## config.mk

```make
export PLATFORM = ihp-sg13g2
export DESIGN_NAME = serial_addsub_engine
export DESIGN_NICKNAME = d
export VERILOG_FILES = /design/src/rtl/serial_addsub_engine.sv
export SDC_FILE = /design/constraint.sdc
export NUM_CORES = 1
export LEC_CHECK = 0
export ABC_AREA = 1
export BUFFER_PORTS_ARGS = -buffer_cell sg13g2_buf_2
export CAP_MARGIN = 5
export CORE_ASPECT_RATIO = 1.75
export CORE_MARGIN = 22
export CORE_UTILIZATION = 44
export CTS_BUF_LIST = sg13g2_buf_2 sg13g2_buf_4 sg13g2_buf_8
export DETAILED_ROUTE_END_ITERATION = 8
export GPL_ROUTABILITY_DRIVEN = 0
export HOLD_SLACK_MARGIN = 0.05
export PLACE_DENSITY_LB_ADDON = 0.08
export SLEW_MARGIN = 15
export SYNTH_ARGS = -nofsm -noshare
export SYNTH_HDL_FRONTEND = slang
export SYNTH_SLANG_ARGS = --single-unit
export TNS_END_PERCENT = 5
```

## constraint.sdc

```tcl
create_clock -name clk -period 2.9 [get_ports clk]
set_clock_uncertainty 0.05 [all_clocks]
set_input_delay 0.435 -clock clk [delete_from_list [all_inputs] [get_ports clk]]
set_output_delay 0.435 -clock clk [all_outputs]
set_load 0.01 [all_outputs]
```

## src/rtl/serial_addsub_engine.sv

```systemverilog
// Digit-serial add/subtract engine: D bits per clock, LSB-first, with a
// per-cycle digit stream and a registered full-width result plus carry/overflow.
module serial_addsub_engine #(
  parameter int unsigned W = 16,
  parameter int unsigned D = 1
) (
  input  logic         clk,
  input  logic         reset,
  input  logic         start,
  input  logic         sub,
  input  logic [W-1:0] a,
  input  logic [W-1:0] b,
  input  logic         cin,
  output logic         busy,
  output logic         done,
  output logic [D-1:0] sout,
  output logic         sout_valid,
  output logic [W-1:0] sum,
  output logic         cout,
  output logic         ovf
);
  localparam int unsigned N  = W / D;
  localparam int unsigned KW = (N > 1) ? $clog2(N) : 1;
  localparam logic [KW-1:0] K_LAST = KW'(N - 1);

  typedef enum logic {IDLE, RUN} state_t;

  state_t        r_state;
  logic [W-1:0]  r_a;
  logic [W-1:0]  r_b;
  logic [W-1:0]  r_res;
  logic          r_c;
  logic [KW-1:0] r_k;

  logic [D:0]    w_digit;
  logic          w_msb_cin;
  logic [W-1:0]  w_res_next;

  always_comb begin
    w_digit    = {1'b0, r_a[D-1:0]} + {1'b0, r_b[D-1:0]} + {{D{1'b0}}, r_c};
    // Carry into the top bit of the digit, recovered from its sum bit; for D=1 this is r_c.
    w_msb_cin  = w_digit[D-1] ^ r_a[D-1] ^ r_b[D-1];
    // New digit enters at the top; written as a wide shift so D == W needs no special case.
    w_res_next = W'({w_digit[D-1:0], r_res} >> D);
  end

  always_ff @(posedge clk or posedge reset) begin
    if (reset) begin
      r_state    <= IDLE;
      r_a        <= '0;
      r_b        <= '0;
      r_res      <= '0;
      r_c        <= 1'b0;
      r_k        <= '0;
      busy       <= 1'b0;
      done       <= 1'b0;
      sout       <= '0;
      sout_valid <= 1'b0;
      sum        <= '0;
      cout       <= 1'b0;
      ovf        <= 1'b0;
    end else begin
      done       <= 1'b0;
      sout_valid <= 1'b0;
      case (r_state)
        IDLE: begin
          if (start) begin
            r_a     <= a;
            r_b     <= sub ? ~b : b;
            r_c     <= cin ^ sub;
            r_k     <= '0;
            busy    <= 1'b1;
            r_state <= RUN;
          end
        end
        RUN: begin
          sout       <= w_digit[D-1:0];
          sout_valid <= 1'b1;
          r_c        <= w_digit[D];
          r_a        <= r_a >> D;
          r_b        <= r_b >> D;
          r_res      <= w_res_next;
          r_k        <= r_k + KW'(1);
          if (r_k == K_LAST) begin
            sum     <= w_res_next;
            cout    <= w_digit[D];
            ovf     <= w_msb_cin ^ w_digit[D];
            done    <= 1'b1;
            busy    <= 1'b0;
            r_state <= IDLE;
          end
        end
      endcase
    end
  end
endmodule

```

==> results of run 1 <==
worst reg2reg max path, stage delays in order, from the launching register on:
cell and delay (ns):
dfrbpq_1 0.23, buf_1 0.18, buf_1 0.19, buf_1 0.14, buf_1 0.13, buf_1 0.17
nand2_1 0.07, nand3_1 0.05
cell families (layout without fill, tap and decap cells):
group | Yosys count | after routing | share of synthesized area
DFF | 74 | 74 | 0.607
and+or+nand+nor | 154 | 154 | 0.207
buffers and inverters | 36 | 136 | 0.0517
AOI/OAI and AO/OA | 56 | 56 | 0.0901
xor gates and xnor gates | 18 | 18 | 0.0438
per-layer routing:
| metal | wire length, µm | vias to the layer above | share of wire |
|---|---|---|---|
| Metal2 | 5970 | 961 | 0.61 |
| Metal5 | 0 | - | 0 |
| Metal4 | 62 | 0 | 0.0063 |
| Metal1 | - | 1349 | - |
| Metal3 | 3760 | 17 | 0.38 |
power by group:
part	internal, mW	switching [mW]
logic	0.314	0.421
registers	1.98	0.159
clock network	0.432	0.265
cell usage after synthesis:
cell type / number
a21oi_1: 10
a22oi_1: 17
buf_1: 7
buf_2: 8
buf_4: 1
buf_8: 3
dfrbpq_1: 74
inv_1: 15
inv_2: 1
inv_4: 1
nand2_1: 101
nand2_2: 21
nand3_1: 17
nor2_1: 13
nor2_2: 1
nor3_2: 1
o21ai_1: 29
xnor2_1: 17
xor2_1: 1
layout make-up:
class / count / share of cell area
Clock inverter: 6 / 0.00467
Inverter: 17 / 0.0143
Timing Repair Buffer: 96 / 0.115
Clock buffer: 17 / 0.0573
Sequential cell: 74 / 0.518
Multi-Input combinational cell: 228 / 0.291
state kept, by name, indices dropped and copies added (netlist names):
register / count
r_a: 16
r_b: 16
sum: 16
r_res: 14
r_k: 4
busy: 1
cout: 1
done: 1
ovf: 1
r_c: 1
r_state: 1
sout: 1
sout_valid: 1
worst max path at each step:
stage	from	endpoint
finish	r_state$_DFF_PP0_	r_a[5]$_DFFE_PP0P_
global route	r_k[0]$_DFFE_PP0P_	sum[6]$_DFFE_PP0P_
CTS	r_k[0]$_DFFE_PP0P_	sum[10]$_DFFE_PP0P_
detailed placement	reset	r_res[3]$_DFFE_PP0P_
global placement	reset	sum[2]$_DFFE_PP0P_
floorplan	reset	busy$_DFFE_PP0P_
==> results.md, run 1 <==
- Reg2reg end: r_a[5]$_DFFE_PP0P_
- Core box area: 13300 µm²
- Reg area: approximately 3600 µm²
- Syn Inst Count: 338
- Hold EP: sum[10]$_DFFE_PP0P_
- WHS Path Cells: 2
- Filler cell count: a little under 800
- Fin Setup TNS: 0 ns
- Fin crit share: 0.461
- Pwr Density: 511 nW/µm²
- Post-synthesis sequential area ratio: 0.607
- Status: complete, but fails checks
- Failing checks: max-fanout violations
- Final hold vios: 0
- RSZ-0062 raised after global routing: no
- Starting DRT DRC Count: about 120
- CP dominant cell by count: buf_1
- Peak Freq: ~750 MHz
- WP buf/inv: 5
- Data required time of the worst path: slightly below 3 ns
- Total track usage: 0.0568
- Fin util: 0.527
- Mapped Nets: ~380
- Fin nets: 471
- Netlist cell types: 19
- Site row count: 40
- Placed insts: 415
- Worst path cell trace: buf_1 > buf_1 > buf_1 > buf_1 > buf_1 > nand2_1 > nand3_1
- Worst vdd ir: about 2.3 mV
- Share of the synthesized area in the top cell type: 0.607
- Power, Total: approximately 3.6 mW
- Type of origin of the critical path: flip-flop
- Most common cell after layout, fill and taps aside: nand2_1
- WP data arrival: between 1 and 1.5 ns
- Final Critical Period: 1.34 ns
- Slowest cell on crit path: dfrbpq_1
- Metal3 Track Usage GR: 0.0778
- Synthesis-stage register bit count: 74
- Footprint of the multi-input gates: roughly 2000 µm²
- DIE WIDTH: about 130 µm
- GR Layer Usage Metal2: 0.160
- Hold Path Origin: sum[10]$_DFFE_PP0P_
- Vias in the first global route: roughly 2500
- TritonRoute pass-1 iters: 4
- Tap cells: 0
- Hold Buf Count CTS: 0
- DRC viols: 0
- # Max-Cap Violations: 0
- Final WL: between 9000 and 10000 µm
- Maximum root-to-sink buffer count: 2
- GR Layer Usage Metal4: 0
- DR vias/cell: around 5.3
- Detailed placement HPWL: around 8000 µm
- Top cells by area, synth: dfrbpq_1 61%, nand2_1 12%, o21ai_1 4.4%
- Worst-margin pin slew: roughly 0.26 ns
- Initial core utilization: 0.450
- Share of cells above drive strength 1: 0.228
- Die footprint: around 26000 µm²
- Area Growth Syn to Fin: 17.2%
- Crit. End Element: flip-flop
- Pin count of the biggest net entering global routing: 17
- Post-route cell area: 7000 µm²
- Routed WL per cell: roughly 22 µm
- CP Max Fanout: 8
- Static Leakage: 425 nW
- Crit path depth: 7
- Setup WS pre-CTS: between 1 and 1.5 ns
- Final setup viols: 0
- Clk pin slew, worst setup/hold paths: approximately 0.030 ns
- Initial antenna violation count: 0
- Crit path largest cell delay: ~0.23 ns
- Worst r2r src: r_state$_DFF_PP0_
- IO Count: 59
- Fin. max-slew vios: 0
- Post-DP Area: between 6000 and 7000 µm²
- R2r worst-path depth: 7
- Crit Path Class: reg2reg
- First-pass GRT wire length: approximately 16000 µm
- Die height: around 200 µm
- Most frequent cells in the layout: 101 x nand2_1, 74 x dfrbpq_1, 58 x buf_2
- Delay-heaviest family, CP: buffers and inverters
- Gr busiest metal: Metal2
- Setup ws final: about 1.6 ns
- PortBufs: just under 60
- Post-Syn Area: 5970 µm²
- Inserted Diodes: 0
- Clock Latency Late Sink: around 0.23 ns
- CTS tree: done
- Max-fanout violation count: 1
- Slew HR: 0.898
- H-tree Lvls: 4
- Post-DRT Antenna Nets: 0
- Mapped Avg Cell Area: roughly 18 µm²
- Vias: around 2300
- R2r setup slk: ~1.6 ns
- CTS Sinks: 74
- Synth area leader: dfrbpq_1
- Final global-route overflow total: 0
- Non-filler instance count after layout: 438
- Post-CTS setup buffers: 0
- TritonCTS buffer count: 17
- Hold slack: roughly 0.23 ns
- Number of cells upsized or downsized after cts: 0
- Root Driver: buf_8
- Class of the worst hold path: reg2reg
- Yosys warns: 1
Power figures use the tool's default switching activity.
==> inputs of run 2 (changes only) <==
Settings changed: ABC_AREA 1 to 0.
Clock period 2.9 ns to 1.29 ns, I/O delays scaled along.
==> results.md, run 2 <==
- Status: complete, but fails checks
- Failing checks: max-fanout violations
- Initial core utilization: 0.453
- PortBufs: 58
- Non-filler instance count after layout: 392
- Hold Buf Count CTS: 0
- Most common cell after layout, fill and taps aside: dfrbpq_1
- Hold Path Origin: a[15]
- Reg area: around 3600 µm²
- Detailed placement HPWL: about 7400 µm
- Post-CTS setup buffers: 0
- Hold EP: r_a[15]$_DFFE_PP0P_
- Post-synthesis sequential area ratio: 0.596
- Most frequent cells in the layout: 74 x dfrbpq_1, 66 x buf_2, 50 x mux2_1
- Worst-margin pin slew: 0.217 ns
- CP Max Fanout: 8
- Top cells by area, synth: dfrbpq_1 60%, mux2_1 15%, a21oi_1 5.2%
- Worst path cell trace: and4_1 > nand2_2 > inv_8 > buf_2 > mux2_1
- Core box area: approximately 13000 µm²
- Fin nets: 425
- First-pass GRT wire length: ~15000 µm
- R2r worst-path depth: 5
- Vias in the first global route: between 2000 and 2500
- Maximum root-to-sink buffer count: 2
- WP buf/inv: 2
- Final Critical Period: roughly 1.1 ns
- Worst r2r src: r_state$_DFF_PP0_
- Data required time of the worst path: between 1 and 1.5 ns
- DR vias/cell: approximately 5.5
- Peak Freq: slightly above 900 MHz
- Routed WL per cell: between 20 and 25 µm
- Starting DRT DRC Count: 83
- Final global-route overflow total: 0
- Crit. End Element: flip-flop
- Routed wl Metal4: 60 µm
- Share of the synthesized area in the top cell type: 0.596
- Top_reg_cell synth: dfrbpq_1
- Fin. max-slew vios: 0
- TritonRoute pass-1 iters: 4
- Post-Syn Area: 6090 µm²
- Metal3 wire len: between 3000 and 4000 µm
- RSZ-0062 raised after global routing: no
- Static Leakage: approximately 430 nW
- Pwr Density: between 1000 and 1500 nW/µm²
- WHS Path Cells: 3
- Number of cells upsized or downsized after cts: 0
- TritonCTS buffer count: 17
- Synth area leader: dfrbpq_1
- Most frequent cell after synthesis: dfrbpq_1
- Clk pin slew, worst setup/hold paths: about 0.030 ns
- DIE WIDTH: between 100 and 150 µm
- Syn Inst Count: 286
- Area Growth Syn to Fin: 18.2%
- Slowest cell on crit path: dfrbpq_1
- Reg2reg end: sum[11]$_DFFE_PP0P_
- Worst vdd ir: 9.10 mV
- Die footprint: approximately 27000 µm²
- Clock Latency Late Sink: ~0.23 ns
- WP data arrival: 1.16 ns
- Final setup viols: 0
- Class of the worst hold path: in2reg
- Placed insts: 369
- R2r setup slk: between 0.15 and 0.2 ns
- Delay-heaviest family, CP: simple AND/OR/NAND/NOR gates
- Type of origin of the critical path: flip-flop
- Site row count: 40
- Tap cells: 0
- DRC viols: 0
- H-tree Lvls: 4
- Final WL: just under 10000 µm
- Vias: 2137
- Fin Setup TNS: 0 ns
- Share of cells above drive strength 1: 0.222
- Final hold vios: 0
- Synth cell count leaders: 74 x dfrbpq_1, 50 x mux2_1, 35 x a21oi_1, 21 x nor2_1, 19 x o21ai_1
- Fin crit share: 0.857
- Max-fanout violation count: 1
- Total track usage: 0.0542
- Filler cell count: around 740
- Crit path largest cell delay: around 0.25 ns
- Die height: about 200 µm
- CTS tree: done
- Largest regs: r_a (16), r_b (16), sum (16)
- Root Driver: buf_8
- Slew HR: 0.914
- Netlist cell types: 22
- Pin count of the biggest net entering global routing: 17
- CTS Sinks: 74
- Footprint of the multi-input gates: roughly 2200 µm²
- # Max-Cap Violations: 0
- Crit Path Class: reg2reg
- Metal2 Wirelength: ~5600 µm
- Mapped Avg Cell Area: approximately 21 µm²
- Synthesis-stage register bit count: between 70 and 80
- Post-DRT Antenna Nets: 0
- Initial antenna violation count: 0
- Inserted Diodes: 0
- Yosys warns: 1
- Mapped Nets: approximately 320
- IO Count: 59
==> run 2: changes by cell type after synthesis, sizes merged, moves of 14 or more <==
cell   change
nand2    -103
nand3     -16
nor2b     +18
a22oi     -17
a21oi     +25
mux2      +50
inv       -14
==> run 2: layout make-up <==
class                      count  share of cell area
timing repair buffer         102               0.121
multi-input combinational    190               0.311
clock buffer                  17              0.0558
inverter                       3             0.00429
sequential                    74               0.504
clock inverter                 6             0.00454
==> run 2: cells by family (layout without fill, tap and decap cells) <==
kind of cell           Yosys count  after routing  synth area share
AO/OA/AOI/OAI                   57             57            0.0868
XOR/XNOR                        19             19            0.0453
buffers and inverters           22            128            0.0373
flip-flops                      74             74             0.596
multiplexers                    50             50             0.149
AND/OR/NAND/NOR                 64             64            0.0859
==> run 2: worst max-delay path by stage <==
stage | startpoint | end | slack, ns | cells past startpoint
after floorplan | reset | busy$_DFFE_PP0P_ | 0.20 | 1
after detailed placement | r_state$_DFF_PP0_ | sum[11]$_DFFE_PP0P_ | 0.20 | 5
after CTS | r_state$_DFF_PP0_ | sum[14]$_DFFE_PP0P_ | 0.19 | 5
after global routing | r_state$_DFF_PP0_ | sum[11]$_DFFE_PP0P_ | 0.09 | 5
final | r_state$_DFF_PP0_ | sum[11]$_DFFE_PP0P_ | 0.18 | 5
after global placement | r_state$_DFF_PP0_ | sum[1]$_DFFE_PP0P_ | 0.23 | 4
==> run 2: per-stage QoR <==
step	util	setup slack, ns	cell area, µm²	total power, mW	hold slack [ns]
floorplan	-	0.196	6090	5.81	0.162
global route	0.536	0.0862	7190	8.23	0.0537
global placement	0.503	0.233	6760	6.32	0.222
CTS	0.536	0.187	7190	7.94	0.0801
detailed placement	0.503	0.196	6760	6.36	0.223
finish	0.536	0.185	7190	7.84	0.0964
==> run 2: power breakdown <==
| part | switching, mW | internal [mW] |
|---|---|---|
| Clock | 0.588 | 0.970 |
| Sequential | 0.372 | 4.39 |
| Combinational | 0.602 | 0.921 |
==> run 2: routing by layer <==
layer   track usage  up-vias  share of wire
Metal5            0        -              0
Metal4            0        0         0.0062
Metal3       0.0800        9           0.41
Metal2        0.145      887           0.58
Metal1            -     1241              -
==> run 2: worst reg2reg max path, stage by stage, from the launching register on <==
cell	delay, ns
dfrbpq_1	0.25
and4_1	0.21
nand2_2	0.11
inv_8	0.05
buf_2	0.13
mux2_1	0.18
==> inputs of run 3 (changes only) <==
Settings changed: CORE_ASPECT_RATIO 1.75 to 0.9.
==> results.md, run 3 (synthesis results as in run 2) <==
- Final WL: 9790 µm
- Fin Setup TNS: 0 ns
- Die footprint: roughly 26000 µm²
- Peak Freq: ~880 MHz
- Setup ws final: 0.156 ns
- Area Growth Syn to Fin: 22.1%
- RSZ-0062 raised after global routing: no
- Initial antenna violation count: 0
- Tap cells: 0
- GR Layer Usage Metal4: 0
- Hold slack: just over 0.06 ns
- Pin count of the biggest net entering global routing: 17
- Metal3 Track Usage GR: 0.0901
- Inserted Diodes: 0
- Class of the worst hold path: in2reg
- Fin. max-slew vios: 0
- Data required time of the worst path: 1.43 ns
- Failing checks: max-fanout violations
- Vias in the first global route: about 2600
- First-pass GRT wire length: ~16000 µm
- Gr busiest metal: Metal2
- PortBufs: slightly below 60
- Pwr Density: around 1100 nW/µm²
- TritonCTS buffer count: 17
- Detailed placement HPWL: 7280 µm
- CP Max Fanout: 8
- Crit Path Class: reg2reg
- Slew HR: 0.910
- Fin crit share: 0.879
- Vias: 2286
- CTS tree: done
- Post-CTS setup buffers: 0
- Crit. End Element: flip-flop
- DIE WIDTH: around 170 µm
- Setup WS pre-CTS: between 0.15 and 0.2 ns
- Final setup viols: 0
- Worst vdd ir: 10.6 mV
- WP data arrival: approximately 1.3 ns
- Most common cell after layout, fill and taps aside: dfrbpq_1
- H-tree Lvls: 4
- Root Driver: buf_4
- Status: complete, but fails checks
- Post-DP Area: between 6000 and 7000 µm²
- Number of cells upsized or downsized after cts: 0
- Maximum root-to-sink buffer count: 2
- Final Critical Period: between 1 and 1.5 ns
- Core box area: approximately 14000 µm²
- Total track usage: 0.0545
- Worst-margin pin slew: ~0.23 ns
- Post-route cell area: 7430 µm²
- Fin util: 0.547
- Most frequent cells in the layout: 74 x dfrbpq_1, 63 x buf_2, 50 x mux2_1
- GR Layer Usage Metal2: 0.133
- DRC viols: 0
- Post-DRT Antenna Nets: 0
- Site row count: 29
- Static Leakage: roughly 430 nW
- Final global-route overflow total: 0
- Max-fanout violation count: 1
- Final hold vios: 0
- Starting DRT DRC Count: 79
- Clk pin slew, worst setup/hold paths: ~0.030 ns
- Largest regs: r_a (16), r_b (16), sum (16)
- Share of cells above drive strength 1: 0.209
- CTS Sinks: 74
- IO Count: 59
- TritonRoute pass-1 iters: 4
- Die height: between 150 and 200 µm
- Type of origin of the critical path: flip-flop
- DR vias/cell: around 5.6
- Initial core utilization: 0.448
- Clock Latency Late Sink: 0.33 ns
- Fin nets: roughly 440
- Routed WL per cell: 24.1 µm
- # Max-Cap Violations: 0
==> run 3: cell count changes in the layout (fill, tap and decap cells not counted), sizes merged <==
cell | previous run | this run
dlygate4sd3 | 0 | 15
buf | 119 | 118
==> run 3: cell type report <==
cell class	count	area (µm²)
Fill cell	752	6150
Sequential cell	74	3630
Clock inverter	6	32.7
Clock buffer	17	392
Multi-Input combinational cell	190	2230
Inverter	3	30.8
Timing Repair Buffer	116	1120
==> run 3: repair_timing <==
item | in CTS | in global routing
hold endpoints to repair | 15 | 0
endpoints found under the setup margin | 0 | 0
hold buffers | 15 | 0
==> run 3: worst max-delay path, stage by stage (launching register included) <==
cell	delay, ns
dfrbpq_1	0.24
buf_1	0.18
buf_1	0.23
buf_1	0.19
nand2_1	0.07
o21ai_1	0.04
==> run 3: worst paths after layout <==
check	from	endpoint	slack, ns	cells past startpoint
setup reg to reg	r_state$_DFF_PP0_	r_a[0]$_DFFE_PP0P_	0.16	5
hold reg to reg	r_a[5]$_DFFE_PP0P_	r_a[4]$_DFFE_PP0P_	0.23	2
min in group asynchronous	reset	busy$_DFFE_PP0P_	0.15	3
setup / recovery	r_state$_DFF_PP0_	r_a[0]$_DFFE_PP0P_	0.16	5
hold / removal	a[9]	r_a[9]$_DFFE_PP0P_	0.06	3
max in group asynchronous	reset	r_b[9]$_DFFE_PP0P_	0.77	4
==> run 3: layer usage <==
layer | up-vias | wire length, µm
Metal1 | 1276 | -
Metal2 | 993 | 5170
Metal3 | 17 | 4550
Metal4 | 0 | 68
Metal5 | - | 0
==> run 3: metrics by stage <==
step                total power, mW  cells
global route                   8.23    406
detailed placement             6.34    368
finish                         7.84    406
floorplan                      5.81    286
global placement               6.32    368
CTS                            7.94    406
==> run 3: where the power goes <==
group	total (mW)	switching, mW	internal, mW
clock	1.54	0.598	0.946
sequential	4.74	0.359	4.38
combinational	1.55	0.605	0.945
